--- src/rtl/sha_sched_pkg.sv ---
// Shared types and constants for the double-SHA256 work scheduler.
package sha_sched_pkg;

    localparam int PIPE_LAT_DEF = 128;
    localparam int CTR_W        = 64;

    typedef enum logic [2:0] {
        ST_IDLE  = 3'd0,
        ST_LOAD  = 3'd1,
        ST_RUN   = 3'd2,
        ST_DRAIN = 3'd3,
        ST_DONE  = 3'd4
    } state_t;

endpackage

--- src/rtl/sha_sol_slot.sv ---
// Single-entry solution holding register with valid/ready output and a
// saturating counter of hits lost while the entry was occupied.
module sha_sol_slot
    import sha_sched_pkg::*;
#(
    parameter int DROP_W = 8
) (
    input  logic              CLK,
    input  logic              RST,
    input  logic              i_hit,
    input  logic [CTR_W-1:0]  i_res,
    input  logic              i_ready,
    output logic              o_valid,
    output logic [CTR_W-1:0]  o_data,
    output logic [DROP_W-1:0] o_drop_cnt
);

    localparam logic [DROP_W-1:0] DROP_ONE = DROP_W'(1);
    localparam logic [DROP_W-1:0] DROP_MAX = {DROP_W{1'b1}};

    logic              r_valid;
    logic [CTR_W-1:0]  r_data;
    logic [DROP_W-1:0] r_drop;
    logic              w_take;

    assign w_take = r_valid & i_ready;

    always_ff @(posedge CLK or negedge RST) begin
        if (!RST) begin
            r_valid <= 1'b0;
            r_data  <= '0;
            r_drop  <= '0;
        end else if (i_hit) begin
            // an entry being consumed this cycle frees the slot for the new hit
            if (!r_valid || w_take) begin
                r_valid <= 1'b1;
                r_data  <= i_res;
            end else if (r_drop != DROP_MAX) begin
                r_drop <= r_drop + DROP_ONE;
            end
        end else if (w_take) begin
            r_valid <= 1'b0;
        end
    end

    assign o_valid    = r_valid;
    assign o_data     = r_data;
    assign o_drop_cnt = r_drop;

endmodule

--- src/rtl/sha_work_scheduler.sv ---
// Sequences one sha_hasher pipeline through a job: load, run a nonce range,
// drain, and map hits back to {time,nonce} using the known pipeline latency.
//   state | meaning
//   IDLE  | job_ready, hasher held in reset
//   LOAD  | one cycle in reset so the hasher latches the job
//   RUN   | write_en, one nonce per cycle until the range is exhausted
//   DRAIN | write_en for PIPE_LAT-1 more cycles to flush results
//   DONE  | one-cycle job_done pulse
module sha_work_scheduler
    import sha_sched_pkg::*;
#(
    parameter int PIPE_LAT = PIPE_LAT_DEF,
    parameter int DROP_W   = 8
) (
    input  logic              CLK,
    input  logic              RST,
    input  logic              job_valid,
    output logic              job_ready,
    input  logic              job_abort,
    input  logic [255:0]      job_midstate,
    input  logic [255:0]      job_digest_init,
    input  logic [31:0]       job_merkle,
    input  logic [31:0]       job_time,
    input  logic [31:0]       job_target,
    input  logic [31:0]       job_nonce,
    input  logic [31:0]       job_count,
    output logic              hs_rst_n,
    output logic              hs_write_en,
    output logic [255:0]      hs_digest_init,
    output logic [255:0]      hs_digest_in,
    output logic [31:0]       hs_merkle,
    output logic [31:0]       hs_time,
    output logic [31:0]       hs_target,
    output logic [31:0]       hs_nonce,
    input  logic              hs_valid,
    input  logic              hs_hit,
    output logic              sol_valid,
    input  logic              sol_ready,
    output logic [31:0]       sol_time,
    output logic [31:0]       sol_nonce,
    output logic              busy,
    output logic              job_done,
    output logic [DROP_W-1:0] drop_cnt
);

    localparam int          FILL_W = $clog2(PIPE_LAT + 1);
    localparam logic [32:0] TWO32  = 33'h1_0000_0000;

    state_t             r_state;
    logic [32:0]        r_remaining;
    logic [32:0]        r_res_left;
    logic [CTR_W-1:0]   r_res_ctr;
    logic [FILL_W-1:0]  r_fill;
    logic [FILL_W-1:0]  r_drain;

    logic               w_wen;
    logic               w_accept;
    logic               w_abort;
    logic               w_full;
    logic               w_hit;
    logic [32:0]        w_job_n;
    logic [CTR_W-1:0]   w_sol_data;

    assign w_wen    = (r_state == ST_RUN) || (r_state == ST_DRAIN);
    assign w_accept = (r_state == ST_IDLE) && job_valid;
    assign w_abort  = job_abort && (r_state inside {ST_LOAD, ST_RUN, ST_DRAIN});
    assign w_full   = (r_fill == FILL_W'(PIPE_LAT));
    assign w_job_n  = (job_count == 32'd0) ? TWO32 : {1'b0, job_count};
    assign w_hit    = w_wen && w_full && hs_valid && hs_hit && (r_res_left != 33'd0);

    always_ff @(posedge CLK or negedge RST) begin
        if (!RST) begin
            r_state        <= ST_IDLE;
            r_remaining    <= '0;
            r_drain        <= '0;
            hs_digest_init <= '0;
            hs_digest_in   <= '0;
            hs_merkle      <= '0;
            hs_time        <= '0;
            hs_target      <= '0;
            hs_nonce       <= '0;
        end else if (w_abort) begin
            r_state <= ST_IDLE;
        end else begin
            case (r_state)
                ST_IDLE: if (job_valid) begin
                    hs_digest_init <= job_digest_init;
                    hs_digest_in   <= job_midstate;
                    hs_merkle      <= job_merkle;
                    hs_time        <= job_time;
                    hs_target      <= job_target;
                    hs_nonce       <= job_nonce;
                    r_remaining    <= w_job_n;
                    r_state        <= ST_LOAD;
                end
                ST_LOAD: r_state <= ST_RUN;
                ST_RUN: begin
                    r_remaining <= r_remaining - 33'd1;
                    if (r_remaining == 33'd1) begin
                        r_drain <= FILL_W'(PIPE_LAT - 1);
                        r_state <= (PIPE_LAT > 1) ? ST_DRAIN : ST_DONE;
                    end
                end
                ST_DRAIN: begin
                    r_drain <= r_drain - FILL_W'(1);
                    if (r_drain == FILL_W'(1)) r_state <= ST_DONE;
                end
                ST_DONE: r_state <= ST_IDLE;
                default: r_state <= ST_IDLE;
            endcase
        end
    end

    // results only start emerging once PIPE_LAT enabled cycles have filled the pipe
    always_ff @(posedge CLK or negedge RST) begin
        if (!RST) begin
            r_fill     <= '0;
            r_res_ctr  <= '0;
            r_res_left <= '0;
        end else if (w_accept) begin
            r_fill     <= '0;
            r_res_ctr  <= {job_time, job_nonce};
            r_res_left <= w_job_n;
        end else if (w_abort) begin
            r_fill <= '0;
        end else if (w_wen) begin
            if (!w_full) begin
                r_fill <= r_fill + FILL_W'(1);
            end else begin
                r_res_ctr <= r_res_ctr + 64'd1;
                if (r_res_left != 33'd0) r_res_left <= r_res_left - 33'd1;
            end
        end
    end

    sha_sol_slot #(.DROP_W(DROP_W)) u_slot (
        .CLK        (CLK),
        .RST        (RST),
        .i_hit      (w_hit),
        .i_res      (r_res_ctr),
        .i_ready    (sol_ready),
        .o_valid    (sol_valid),
        .o_data     (w_sol_data),
        .o_drop_cnt (drop_cnt)
    );

    assign sol_time    = w_sol_data[63:32];
    assign sol_nonce   = w_sol_data[31:0];
    assign job_ready   = (r_state == ST_IDLE);
    assign busy        = (r_state != ST_IDLE);
    assign job_done    = (r_state == ST_DONE);
    assign hs_rst_n    = w_wen;
    assign hs_write_en = w_wen;

endmodule

--- config.mk ---
export PLATFORM = ihp-sg13g2
export DESIGN_NAME = sha_work_scheduler
export DESIGN_NICKNAME = d
export VERILOG_FILES = /design/src/rtl/sha_sched_pkg.sv /design/src/rtl/sha_sol_slot.sv /design/src/rtl/sha_work_scheduler.sv
export SDC_FILE = /design/constraint.sdc
export NUM_CORES = 2
export LEC_CHECK = 0
export ABC_AREA = 1
export BUFFER_PORTS_ARGS = -buffer_cell sg13g2_buf_2
export CORE_AREA = 22 22 455 458
export CTS_CLUSTER_SIZE = 8
export DETAILED_ROUTE_END_ITERATION = 12
export DIE_AREA = 0 0 477 480
export SLEW_MARGIN = 5
export SYNTH_ARGS = -nofsm -noshare
export SYNTH_HDL_FRONTEND = slang
export SYNTH_HIERARCHICAL = 1
export SYNTH_SLANG_ARGS = --single-unit
--- constraint.sdc ---
create_clock -name CLK -period 3.9 [get_ports CLK]
set_input_delay 0.195 -clock CLK [delete_from_list [all_inputs] [get_ports CLK]]
set_output_delay 0.195 -clock CLK [all_outputs]
set_load 0.1 [all_outputs]
==> qor.txt <==
Status -> finished with violations
Failing checks -> max-fanout violations
Reg2reg start -> r_res_left[0]$_DFFE_PN0P_
Via count -> 32283
Final hold viol count -> 0
# IOs -> 1397
Final setup viols -> 0
Core region area -> 188000 um^2
Drt drc -> 0
Mapped cell area -> 66300 um^2
Area of the die -> 229000 um^2
Largest delay contributor family on the critical path -> simple AND/OR/NAND/NOR gates
Synth Instances -> 2891
Routed WL -> 226 mm
Clock tree buffer depth -> 3
Largest family of logic cells by synthesized area -> multiplexers
WP depth -> 19
Area leader, netlist -> dfrbpq_1
FF+latch count, synth -> 862
CP Class -> reg -> reg
Non-Filler Instances -> 5235
Tot Pwr -> 48100 uW
First DRT Iteration DRCs -> 2213
Antenna Cells -> 0
Synth top area share -> 0.637
Synth warnings -> 4
Share of cells above drive strength 1 -> 0.310
Avg Cell Area, Syn -> 22.9 um^2
Worst stage delay on the critical path -> 0.23 ns
Critical path, cell by cell -> nor2_2 -> nand4_1 -> nor3_2 -> nand4_1 -> buf_2 -> nor3_2 -> nand4_1 -> nor3_2 -> nand3_1 -> nor3_2 -> nand3_1 -> nor3_2 -> nand3_1 -> nor3_2 -> a21oi_1 -> nand2_1 -> buf_2 -> buf_1 -> mux2_1
Worst Setup EP -> u_slot/o_data[20]$_DFFE_PN0P_
Area of the multi-input gates -> 21200 um^2
Worst Hold Class -> in -> reg
Cts repair resizes -> 0
Peak Freq -> 286 MHz
CTS sink count -> 862
Row count -> 115
R2R cell count -> 19
Crit path top cell by count -> nor3_2
Worst skew pair latency -> 0.37 ns
Placed instance count -> 4453
FF-to-FF setup slack -> 0.40 ns
Clk pin slew, worst setup/hold paths -> 0.03 ns
Top cells by area, synth -> dfrbpq_1, mux2_1, inv_1, nand2_1, buf_1
Worst setup SP type -> flip-flop
CP arrival -> 3.74 ns
Crit path from -> r_res_left[0]$_DFFE_PN0P_
Distinct cell type count after synthesis -> 34
HPWL Detailed -> 174 mm
Antenna Nets Post-Route -> 0
Via density -> 6.17
First-pass GRT wire length -> 309 mm
CTS Root Cell -> buf_16
Post-synthesis simple-gate area fraction -> 0.0689
Num CTS Buffers -> 125
Reg area -> 42200 um^2
Final net count -> 5910
Clock Skew -> 0.0120 ns
Compound-Gate Fraction of Synth Area -> 0.0535
Initial core utilization -> 0.353
Die Y -> 480 um
Max-fanout violation count -> 1
WL per Instance -> 43.1 um
CP bufs+invs -> 3
Maxcap violations -> 0
Post-route setup TNS -> 0 ns
Mux cell area share after synthesis -> 0.191
CP max FO -> 8
Net Count, Synth -> 3570
Pre-antenna DRT Iters -> 5
Slowest cell on crit path -> nand4_1
P_leak -> 6.69 uW
Crit path capture type -> flip-flop
Htree depth -> 4
Antenna violations before repair -> 6
CTS tree -> done
Slew @ Worst Pin -> 0.433 ns
P&R area growth vs syn -> 45.3%
Die X -> 477 um
PortBufs -> 1396
Power Dens Cells -> 500 nW/um^2
Filler Cell Count -> 9616
Ys flop type -> dfrbpq_1
Seq/Total Area, Yosys -> 0.637
Top-count cell post-synth -> dfrbpq_1
Post-layout min period -> 3.50 ns
Gr ovfl total -> 0
Total GRT Usage -> 0.123
Slew margin rel. -> 0.827
Xor and xnor area share after synthesis -> 0.00635
RD Place Congestion -> 0.696
End of the worst register-to-register path -> u_slot/o_data[20]$_DFFE_PN0P_
Top post-synthesis cells by count -> dfrbpq_1, mux2_1, inv_1, nand2_1, buf_1
Peak supply drop -> 7.87 mV
Largest net degree at the start of global routing -> 17
# Taps -> 0
Part of the cycle the worst path needs -> 0.897
WP data required -> 4.14 ns
Final core utilization -> 0.512
Number of global-route vias before repair -> 33497
Slew Limit Fails -> 0
## worst min-delay path by stage
stage	startpoint	end	slack, ns	cells after the start
detailed placement	hs_nonce[3]$_DFFE_PN0P_	hs_nonce[3]$_DFFE_PN0P_	0.29	2
floorplan	r_res_left[32]$_DFFE_PN0P_	r_res_left[32]$_DFFE_PN0P_	0.27	2
global placement	r_res_left[32]$_DFFE_PN0P_	r_res_left[32]$_DFFE_PN0P_	0.28	2
finish	job_count[31]	r_res_left[31]$_DFFE_PN0P_	0.11	5
CTS	job_count[31]	r_res_left[31]$_DFFE_PN0P_	0.003	5
global route	job_nonce[2]	hs_nonce[2]$_DFFE_PN0P_	0.03	4
## cells in the final DEF (no fill, tap or decap), types with 4 or more instances in the layout
master and n:
nor2b_1 7, a221oi_1 4, and2_1 5, nor2_1 135, mux2_1 697, buf_16 129
o21ai_1 124, a21oi_1 121, dlygate4sd3_1 646, buf_2 1407, nor3_2 10, nand3_1 64
xnor2_1 26, dfrbpq_1 862, buf_1 327, nand4_1 23, nand2_1 175, nor4_1 20
nand2b_1 10, nand2_2 14, a21o_1 10, a21oi_2 26, inv_1 240, nand3b_1 6
a22oi_1 70, nor2_2 29, nor3_1 36
## state kept, by name (all words and copies together), names as in the netlist, 32 cells and up
register        cells
hs_digest_init    256
hs_target          32
u_slot/o_data      64
r_res_ctr          64
r_remaining        33
hs_nonce           32
r_res_left         33
hs_time            32
hs_digest_in      256
hs_merkle          32
## cells by family (layout without fill, tap and decap cells)
family / after synthesis / in the layout
mux: 697 / 697
simple gates: 537 / 537
buf+inv: 411 / 2755
xor+xnor: 29 / 29
compound gates: 355 / 355
flops: 862 / 862
## tightest hold or removal path, stage by stage
cell	delay (ns)
buf_2	0.07
nand2_1	0.05
nand2_1	0.06
nand2_1	0.04
nand2_1	0.04
## final cells by class
cell class / instances / share of cell area
clock buffers: 129 / 0.0607
clock inverters: 2 / 0.000113
inverters: 240 / 0.0136
multi-input cells: 1618 / 0.220
flip-flops and latches: 862 / 0.438
repair buffers: 2384 / 0.267
## report_power, final
part           internal (uW)  switching (uW)
Clock                   4800            2640
Combinational           5420           16100
Sequential             17400            1770
## what timing repair did
item                                    in CTS  in global routing
endpoints found under the setup margin       0                 64
endpoints found under the hold margin      700                  0
setup buffers                                0                  5
hold buffers                               646                  0
## metal layers
layer / part of all wire / up-vias / global-route usage / routed length (um)
Metal1: - / 15309 / - / -
Metal2: 0.51 / 15890 / 0.296 / 115000
Metal4: 0.040 / 22 / 0.00690 / 9070
Metal3: 0.45 / 1062 / 0.200 / 101000
Metal5: 0.00073 / - / 0.0000147 / 165
## through the flow
stage	area (um^2)	setup WS, ns	hold slack (ns)
floorplan	66300	1.01	0.265
detailed placement	79900	0.284	0.291
global route	96300	-0.00277	0.0315
finish	96300	0.403	0.113
CTS	96300	0.247	0.00275
global placement	79900	0.465	0.280
Power figures use the tool's default switching activity.
